<file path="src/rtl/rf_fifo_ctrl_if.sv">
// rtl/rf_fifo_ctrl_if.sv - push/pop request and RegFile control bundle for rf_fifo_ctrl
//
// master : producer/consumer side, drives push, pop, clr_err, observes strobes and status
// slave  : rf_fifo_ctrl, drives wr, rd, AddrWr, AddrRd, full, empty, count, ovf, udf
//          (plus almost_full/almost_empty when RF_FIFO_ALMOST_FLAGS_EN is defined)
interface rf_fifo_ctrl_if #(
    parameter int DEPTH = 8,
    parameter int AS    = $clog2(DEPTH)
);
    logic          push;
    logic          pop;
    logic          clr_err;
    logic          wr;
    logic          rd;
    logic [AS-1:0] AddrWr;
    logic [AS-1:0] AddrRd;
    logic          full;
    logic          empty;
    logic [AS:0]   count;
    logic          ovf;
    logic          udf;
`ifdef RF_FIFO_ALMOST_FLAGS_EN
    logic          almost_full;
    logic          almost_empty;
`endif

    modport master (
        output push, pop, clr_err,
        input  wr, rd, AddrWr, AddrRd, full, empty, count, ovf, udf
`ifdef RF_FIFO_ALMOST_FLAGS_EN
        , input almost_full, almost_empty
`endif
    );

    modport slave (
        input  push, pop, clr_err,
        output wr, rd, AddrWr, AddrRd, full, empty, count, ovf, udf
`ifdef RF_FIFO_ALMOST_FLAGS_EN
        , output almost_full, almost_empty
`endif
    );
endinterface

</file>
<file path="src/rtl/rf_fifo_ctrl.sv">
// rtl/rf_fifo_ctrl.sv - circular-FIFO controller for the RegFile register bank
//
// Ports:
//   clk   : master clock, state updates on posedge
//   reset : asynchronous active-low reset
//   bus   : rf_fifo_ctrl_if.slave (push/pop/clr_err in; wr/rd/AddrWr/AddrRd,
//           full/empty/count, sticky ovf/udf out)
// Optional: define RF_FIFO_ALMOST_FLAGS_EN to add AF_LVL/AE_LVL parameters and
//           the almost_full/almost_empty outputs.
module rf_fifo_ctrl #(
    parameter int DEPTH = 8,
    parameter int AS    = $clog2(DEPTH)
`ifdef RF_FIFO_ALMOST_FLAGS_EN
    ,
    parameter int AF_LVL = DEPTH - 2,
    parameter int AE_LVL = 1
`endif
) (
    input logic           clk,
    input logic           reset,
    rf_fifo_ctrl_if.slave bus
);
    localparam logic [AS:0]   CNT_FULL = (AS + 1)'(DEPTH);
    localparam logic [AS-1:0] PTR_LAST = AS'(DEPTH - 1);

    logic [AS-1:0] wr_ptr_q, wr_ptr_d;
    logic [AS-1:0] rd_ptr_q, rd_ptr_d;
    logic [AS:0]   count_q, count_d;
    logic          ovf_q, ovf_d;
    logic          udf_q, udf_d;
    logic          full;
    logic          empty;
    logic          wr;
    logic          rd;

    // DEPTH need not be a power of two, so wrap explicitly.
    function automatic logic [AS-1:0] ptr_next(input logic [AS-1:0] p);
        return (p == PTR_LAST) ? '0 : p + 1'b1;
    endfunction

    always_comb begin
        full  = (count_q == CNT_FULL);
        empty = (count_q == '0);
        // A push at full is still accepted when a pop frees the head slot in
        // the same cycle; a pop at empty is never accepted.
        wr    = bus.push & (~full | bus.pop);
        rd    = bus.pop & ~empty;

        wr_ptr_d = wr ? ptr_next(wr_ptr_q) : wr_ptr_q;
        rd_ptr_d = rd ? ptr_next(rd_ptr_q) : rd_ptr_q;

        count_d = count_q;
        if (wr & ~rd) begin
            count_d = count_q + 1'b1;
        end else if (rd & ~wr) begin
            count_d = count_q - 1'b1;
        end

        // A new error takes priority over clr_err in the same cycle. A pop at
        // empty accompanied by a push is not an underflow: the push is kept.
        ovf_d = (bus.push & ~wr) | (ovf_q & ~bus.clr_err);
        udf_d = (bus.pop & ~rd & ~bus.push) | (udf_q & ~bus.clr_err);
    end

    always_ff @(posedge clk or negedge reset) begin
        if (!reset) begin
            wr_ptr_q <= '0;
            rd_ptr_q <= '0;
            count_q  <= '0;
            ovf_q    <= 1'b0;
            udf_q    <= 1'b0;
        end else begin
            wr_ptr_q <= wr_ptr_d;
            rd_ptr_q <= rd_ptr_d;
            count_q  <= count_d;
            ovf_q    <= ovf_d;
            udf_q    <= udf_d;
        end
    end

    assign bus.wr     = wr;
    assign bus.rd     = rd;
    assign bus.AddrWr = wr_ptr_q;
    assign bus.AddrRd = rd_ptr_q;
    assign bus.full   = full;
    assign bus.empty  = empty;
    assign bus.count  = count_q;
    assign bus.ovf    = ovf_q;
    assign bus.udf    = udf_q;

`ifdef RF_FIFO_ALMOST_FLAGS_EN
    localparam logic [AS:0] AF_CNT = (AS + 1)'(AF_LVL);
    localparam logic [AS:0] AE_CNT = (AS + 1)'(AE_LVL);

    assign bus.almost_full  = (count_q >= AF_CNT);
    assign bus.almost_empty = (count_q <= AE_CNT);
`endif
endmodule

</file>
<file path="src/flat_wrapper.sv">
// flat-port wrapper written by rule: the top's interface ports become plain ports
module rf_fifo_ctrl_flat 
#(
    parameter int DEPTH = 8,
    parameter int AS    = $clog2(DEPTH)

)
  (clk, reset, bus_push, bus_pop, bus_clr_err, bus_wr, bus_rd, bus_AddrWr, bus_AddrRd, bus_full, bus_empty, bus_count, bus_ovf, bus_udf);
  rf_fifo_ctrl_if #(.DEPTH(DEPTH), .AS(AS)) bus_i ();
  input logic clk;
  input logic reset;
  input wire logic [$bits(bus_i.push)-1:0] bus_push;
  input wire logic [$bits(bus_i.pop)-1:0] bus_pop;
  input wire logic [$bits(bus_i.clr_err)-1:0] bus_clr_err;
  output wire logic [$bits(bus_i.wr)-1:0] bus_wr;
  output wire logic [$bits(bus_i.rd)-1:0] bus_rd;
  output wire logic [$bits(bus_i.AddrWr)-1:0] bus_AddrWr;
  output wire logic [$bits(bus_i.AddrRd)-1:0] bus_AddrRd;
  output wire logic [$bits(bus_i.full)-1:0] bus_full;
  output wire logic [$bits(bus_i.empty)-1:0] bus_empty;
  output wire logic [$bits(bus_i.count)-1:0] bus_count;
  output wire logic [$bits(bus_i.ovf)-1:0] bus_ovf;
  output wire logic [$bits(bus_i.udf)-1:0] bus_udf;
  assign bus_i.push = bus_push;
  assign bus_i.pop = bus_pop;
  assign bus_i.clr_err = bus_clr_err;
  assign bus_wr = bus_i.wr;
  assign bus_rd = bus_i.rd;
  assign bus_AddrWr = bus_i.AddrWr;
  assign bus_AddrRd = bus_i.AddrRd;
  assign bus_full = bus_i.full;
  assign bus_empty = bus_i.empty;
  assign bus_count = bus_i.count;
  assign bus_ovf = bus_i.ovf;
  assign bus_udf = bus_i.udf;
  rf_fifo_ctrl #(.DEPTH(DEPTH), .AS(AS)) u_core (.clk(clk), .reset(reset), .bus(bus_i));
endmodule
</file>
<file path="config.mk">
export PLATFORM = ihp-sg13g2
export DESIGN_NAME = rf_fifo_ctrl_flat
export DESIGN_NICKNAME = d
export VERILOG_FILES = /design/src/rtl/rf_fifo_ctrl_if.sv /design/src/rtl/rf_fifo_ctrl.sv /design/src/flat_wrapper.sv
export SDC_FILE = /design/constraint.sdc
export NUM_CORES = 1
export LEC_CHECK = 0
export BUFFER_PORTS_ARGS = -buffer_cell sg13g2_buf_2
export CAP_MARGIN = 20
export CORE_AREA = 18 18 81 84
export DETAILED_ROUTE_END_ITERATION = 6
export DIE_AREA = 0 0 99 102
export GPL_ROUTABILITY_DRIVEN = 0
export PLACE_DENSITY_LB_ADDON = 0.15
export SLEW_MARGIN = 0
export SYNTH_ARGS = -nofsm -noshare
export SYNTH_HDL_FRONTEND = slang
export SYNTH_SLANG_ARGS = --single-unit
</file>
<file path="constraint.sdc">
create_clock -name clk -period 0.86 [get_ports clk]
set_clock_uncertainty 0.05 [all_clocks]
set_input_delay 0.172 -clock clk [delete_from_list [all_inputs] [get_ports clk]]
set_output_delay 0.172 -clock clk [all_outputs]
set_load 0.03 [all_outputs]
</file>
* Yosys cells after proc, flatten, opt, wreduce, memory -nomap -nowiden
Index checks and enable logic that the tools add are counted.
** Word-level totals
- Flip-flop bits (word level) :: 12
** Cells by class
- Muxes and demuxes :: 4
- Eq/ne operators :: 3
- Add/sub/neg operators :: 4
- Reductions and logical operators :: 2
- Bitwise gates (word level) :: 18
** Operator list (number)
- $and 1x1->1 :: 9
- $mux 4 :: 2
- $add 3x1->3 const B :: 2
- $eq 3x3->1 const B :: 2
- $mux 3 :: 2
- $not 1->1 :: 6
- $add 4x1->4 const B :: 1
- $eq 4x4->1 const B :: 1
- $logic_not 4->1 :: 1
- $sub 4x1->4 const B :: 1
- $or 1x1->1 :: 3
- $reduce_bool 2->1 :: 1

* Depth between registers and ports, before layout
- Depth after elaboration :: 8
- Depth in mapped cells :: 5

* Worst setup path after synthesis
OpenSTA, ideal clock, no wires.
- Kind :: register to register
- Start point :: register u_core.count_q[0], in the netlist u_core.bus.count[0]
- End point :: register u_core.rd_ptr_q[2], in the netlist u_core.bus.AddrRd[2]
- Stages on the path, launching flop included :: 6
- Period minus slack after synthesis :: 1.200 ns
- Path buffers :: 0
- Data required time :: 0.683 ns
- Library setup time :: 0.127 ns
- Data arrival time :: 1.023 ns
- Setup slack :: -0.340 ns
- Cell sequence :: dfrbpq_1 nor4_2 nand2b_2 inv_4 nand3_1 xnor2_1
** On the way
- Cells in the longest elaborated chain, start to end :: 3
** RTL lines
- start, declared :: line rf_fifo_ctrl.sv:28 : logic [AS:0] count_q, count_d;
- start signal, assigned :: line rf_fifo_ctrl.sv:75 : count_q <= count_d;
- $logic_not 4->1 :: line rf_fifo_ctrl.sv:43 : empty = (count_q == '0);
- net bus_empty :: line flat_wrapper.sv:20 : output wire logic [$bits(bus_i.empty)-1:0] bus_empty;
- $not 1->1 :: line rf_fifo_ctrl.sv:47 : rd = bus.pop & ~empty;
- $and 1x1->1 :: line rf_fifo_ctrl.sv:47
- net bus_rd :: line flat_wrapper.sv:16 : output wire logic [$bits(bus_i.rd)-1:0] bus_rd;
- end signal, assigned :: line rf_fifo_ctrl.sv:74 : rd_ptr_q <= rd_ptr_d;
- end, declared :: line rf_fifo_ctrl.sv:27 : logic [AS-1:0] rd_ptr_q, rd_ptr_d;
The timed path passes the listed nets, and every way through them passes these cells.
A chain may end at the register's enable or synchronous reset.

* Worst setup path after layout
- Start point :: register u_core.count_q[0], in the netlist u_core.bus.count[0]
- End point :: output bus_wr
** On the way
- Cells in the longest elaborated chain, start to end :: 4
** RTL lines
- $eq 4x4->1 :: line rf_fifo_ctrl.sv:42 : full = (count_q == CNT_FULL);
- $not 1->1 :: line rf_fifo_ctrl.sv:46 : wr = bus.push & (~full | bus.pop);
- $or 1x1->1 :: line rf_fifo_ctrl.sv:46
- $and 1x1->1 :: line rf_fifo_ctrl.sv:46
- end, declared :: line flat_wrapper.sv:15 : output wire logic [$bits(bus_i.wr)-1:0] bus_wr;
Every way passes these cells.

==> results.json <==
{
  "worst_setup_path_end_kind": "primary output",
  "vias": 684,
  "synth_ff_type": "dfrbpq_1",
  "post_synth_num_cell_types": 26,
  "final_critical_path_setup_slack_ns": -0.187,
  "starting_density_pct": 30.8,
  "crit_buf_inv": 2,
  "yosysMostFrequentCell": "dfrbpq_1",
  "pin_count": 21,
  "numCtsBuffers": 3,
  "critical_path_class": "reg -> out",
  "route.detailed.vias_per_inst": 5.22,
  "clock-root-buffer": "buf_2",
  "final_antenna_net_count": 0,
  "maxSlewViolCount": 0,
  "synth_area_per_cell_um2": 17.4,
  "worst_pin_slew_ns": 0.159,
  "final_worst_hold_slack_ns": 0.138,
  "seq_cells_post_synth": 12,
  "clock_latency_ns": 0.17,
  "dp_hpwl_um": 1970,
  "first_global_vias": 719,
  "failed_checks": "negative setup slack",
  "pwr_density_cell_nw_per_um2": 1420,
  "grt.overflow.total": 0,
  "ys_top_cells_by_count": "dfrbpq_1 (12), a22oi_1 (6), nand2b_1 (6), nor2b_1 (6)",
  "delay_heaviest_family_cp": "simple AND/OR/NAND/NOR gates",
  "grt_start_max_net_pins": 9,
  "status": "finished with violations",
  "n_tap_cell": 0,
  "rsz0062_at_grt": "yes",
  "setup_viol": 16,
  "synth_sequential_area_ratio_pct": 47.7,
  "yosys.area.top_type_share_pct": 47.7,
  "hold_violations": 0,
  "synthCells": 71,
  "timing.critical_path.slowest_stage_cell": "dfrbpq_2",
  "port-buffer-count": 20,
  "dieHeight_um": 102,
  "holdBufCountCts": 0,
  "min_period_ns": 1.05,
  "max_fanout_violation_count": 0,
  "synth_top_cell_by_area": "dfrbpq_1",
  "fp.coreArea_um2": 4010,
  "irDropWorstVdd_v": 0.0230,
  "ys.warnings.count": 1,
  "clockBufferDepth": 2,
  "slew_headroom_pct": 93.6,
  "synthTopCellsByArea": "dfrbpq_1 (48%), a22oi_1 (5.3%), xnor2_1 (4.7%), nand2b_1 (4.4%), nor2b_1 (4.4%)",
  "p_r_area_growth_vs_syn_pct": 66.9,
  "drcViolationCount": 0,
  "synth_nets": 76,
  "dr.first_iter.drc_count": 45,
  "holdCritPathClass": "in -> reg",
  "routed_wl_um": 2970,
  "cap_viol_max_count": 0,
  "n_antenna_cell": 0,
  "drtPass1Iterations": 4,
  "share_of_post_route_cells_with_drive_strength_above_1_pct": 46.6,
  "worst_stage_delay_on_the_critical_path_ns": 0.23,
  "detailedPlace.worstSlack_ns": -0.0640,
  "static_leakage_nw": 144,
  "critPathArrivalTime_ns": 0.83,
  "wl_per_cell_um": 22.7,
  "timing.critical_path.from_type": "flop",
  "final_total_pwr_mw": 2.93,
  "grt_antenna_before_repair": 0,
  "cts_max_level": 1,
  "cts_tree": "built",
  "die_footprint_um2": 10100,
  "cts_num_sinks": 12,
  "maxClockFrequency_ghz": 0.955,
  "post_synth_instance_area_um2": 1230,
  "path_cells": "buf_2 -> nor4_2 -> nor2b_2 -> buf_8",
  "largest_fanout_on_the_critical_path": 5,
  "final_min_period_over_clock_period_pct": 122,
  "placement_rows": 17,
  "crit_required_ns": 0.64,
  "final_net_count": 138,
  "clk_pin_slew_worst_paths_ns": 0.07,
  "die_width_um": 99,
  "global_route.usage.total_pct": 3.98,
  "wire_length_of_the_first_global_routing_pass_um": 4410
}
## repair_timing
item | CTS | global route
setup buffers | 13 | 12
pin swaps | 7 | 6
endpoints found under the setup margin | 17 | 20
endpoints found under the hold margin | 0 | 0
gates resized for setup | 24 | 24
## metrics by stage
step,std cells,util (%),TNS (ns),area [um^2]
after floorplan,71,-,-1.65,1250
after global placement,107,38.9,-0.156,1560
after detailed placement,107,38.9,-0.250,1560
after CTS,122,46.0,-1.54,1850
after global routing,131,51.4,-2.89,2060
final,131,51.4,-1.75,2060
## cell usage in the layout (no fill, tap or decap), drive strengths merged
master	count
nand3	3
nand2b	7
or2	1
xor2	2
a21oi	2
nor2b	7
a21o	1
xnor2	4
nand2	3
nor4	3
dfrbpq	12
or3	1
mux2	2
nor3	1
inv	3
a22oi	6
o21ai	3
buf	64
nand3b	2
nor2	4
## report_power, final
part / switching [mW] / internal [mW] / total (mW)
sequential: 0.127 / 1.06 / 1.19
clock: 0.113 / 0.0700 / 0.183
combinational: 0.633 / 0.924 / 1.56
## cells by family after synthesis
kind of cell	after synthesis	share of synthesized area (%)
XOR/XNOR	6	7.06
AND/OR/NAND/NOR	32	26.3
buffers and inverters	7	6.03
flip-flops	12	47.7
AO/OA/AOI/OAI	12	9.98
multiplexers	2	2.94
## worst register-to-register path: stages, from the launching register on
cell	delay, ns
dfrbpq_2	0.23
buf_2	0.09
nor4_2	0.18
buf_1	0.11
buf_2	0.07
nand3b_1	0.08
xnor2_1	0.08
## area by class of cell
| class | instances | area, um^2 |
|---|---|---|
| clock buffer | 3 | 27.2 |
| multi-input combinational | 52 | 606 |
| sequential | 12 | 595 |
| fill | 218 | 1950 |
| inverter | 3 | 23.6 |
| timing repair buffer | 61 | 807 |
## final timing paths
check / start / endpoint / slack, ns / depth (start not counted)
max: u_core.bus.count[0]$_DFFE_PN0P_ / bus_wr / -0.19 / 4
min: bus_clr_err / u_core.bus.ovf$_DFF_PN0_ / 0.14 / 3
max reg2reg: u_core.bus.count[0]$_DFFE_PN0P_ / u_core.bus.AddrWr[1]$_DFFE_PN0P_ / -0.15 / 6
min reg2reg: u_core.bus.AddrWr[2]$_DFFE_PN0P_ / u_core.bus.AddrWr[2]$_DFFE_PN0P_ / 0.23 / 1
max in group asynchronous: reset / u_core.bus.AddrWr[0]$_DFFE_PN0P_ / 0.40 / 2
min in group asynchronous: reset / u_core.bus.udf$_DFF_PN0_ / 0.20 / 1
## flip-flops by register name, indices dropped and copies added, names as in the netlist
register           cells
u_core.bus.AddrRd      3
u_core.bus.count       4
u_core.bus.ovf         1
u_core.bus.udf         1
u_core.bus.AddrWr      3
## metal layers
layer / GRT usage (%) / up-vias / wire (um) / part of all wire [%]
Metal5: 0 / - / 0 / 0
Metal4: 0 / 0 / 52 / 1.8
Metal3: 5.91 / 10 / 1140 / 38
Metal2: 10.5 / 298 / 1780 / 60
Metal1: - / 376 / - / -
No activity file was read; power rests on OpenSTA's default activity.
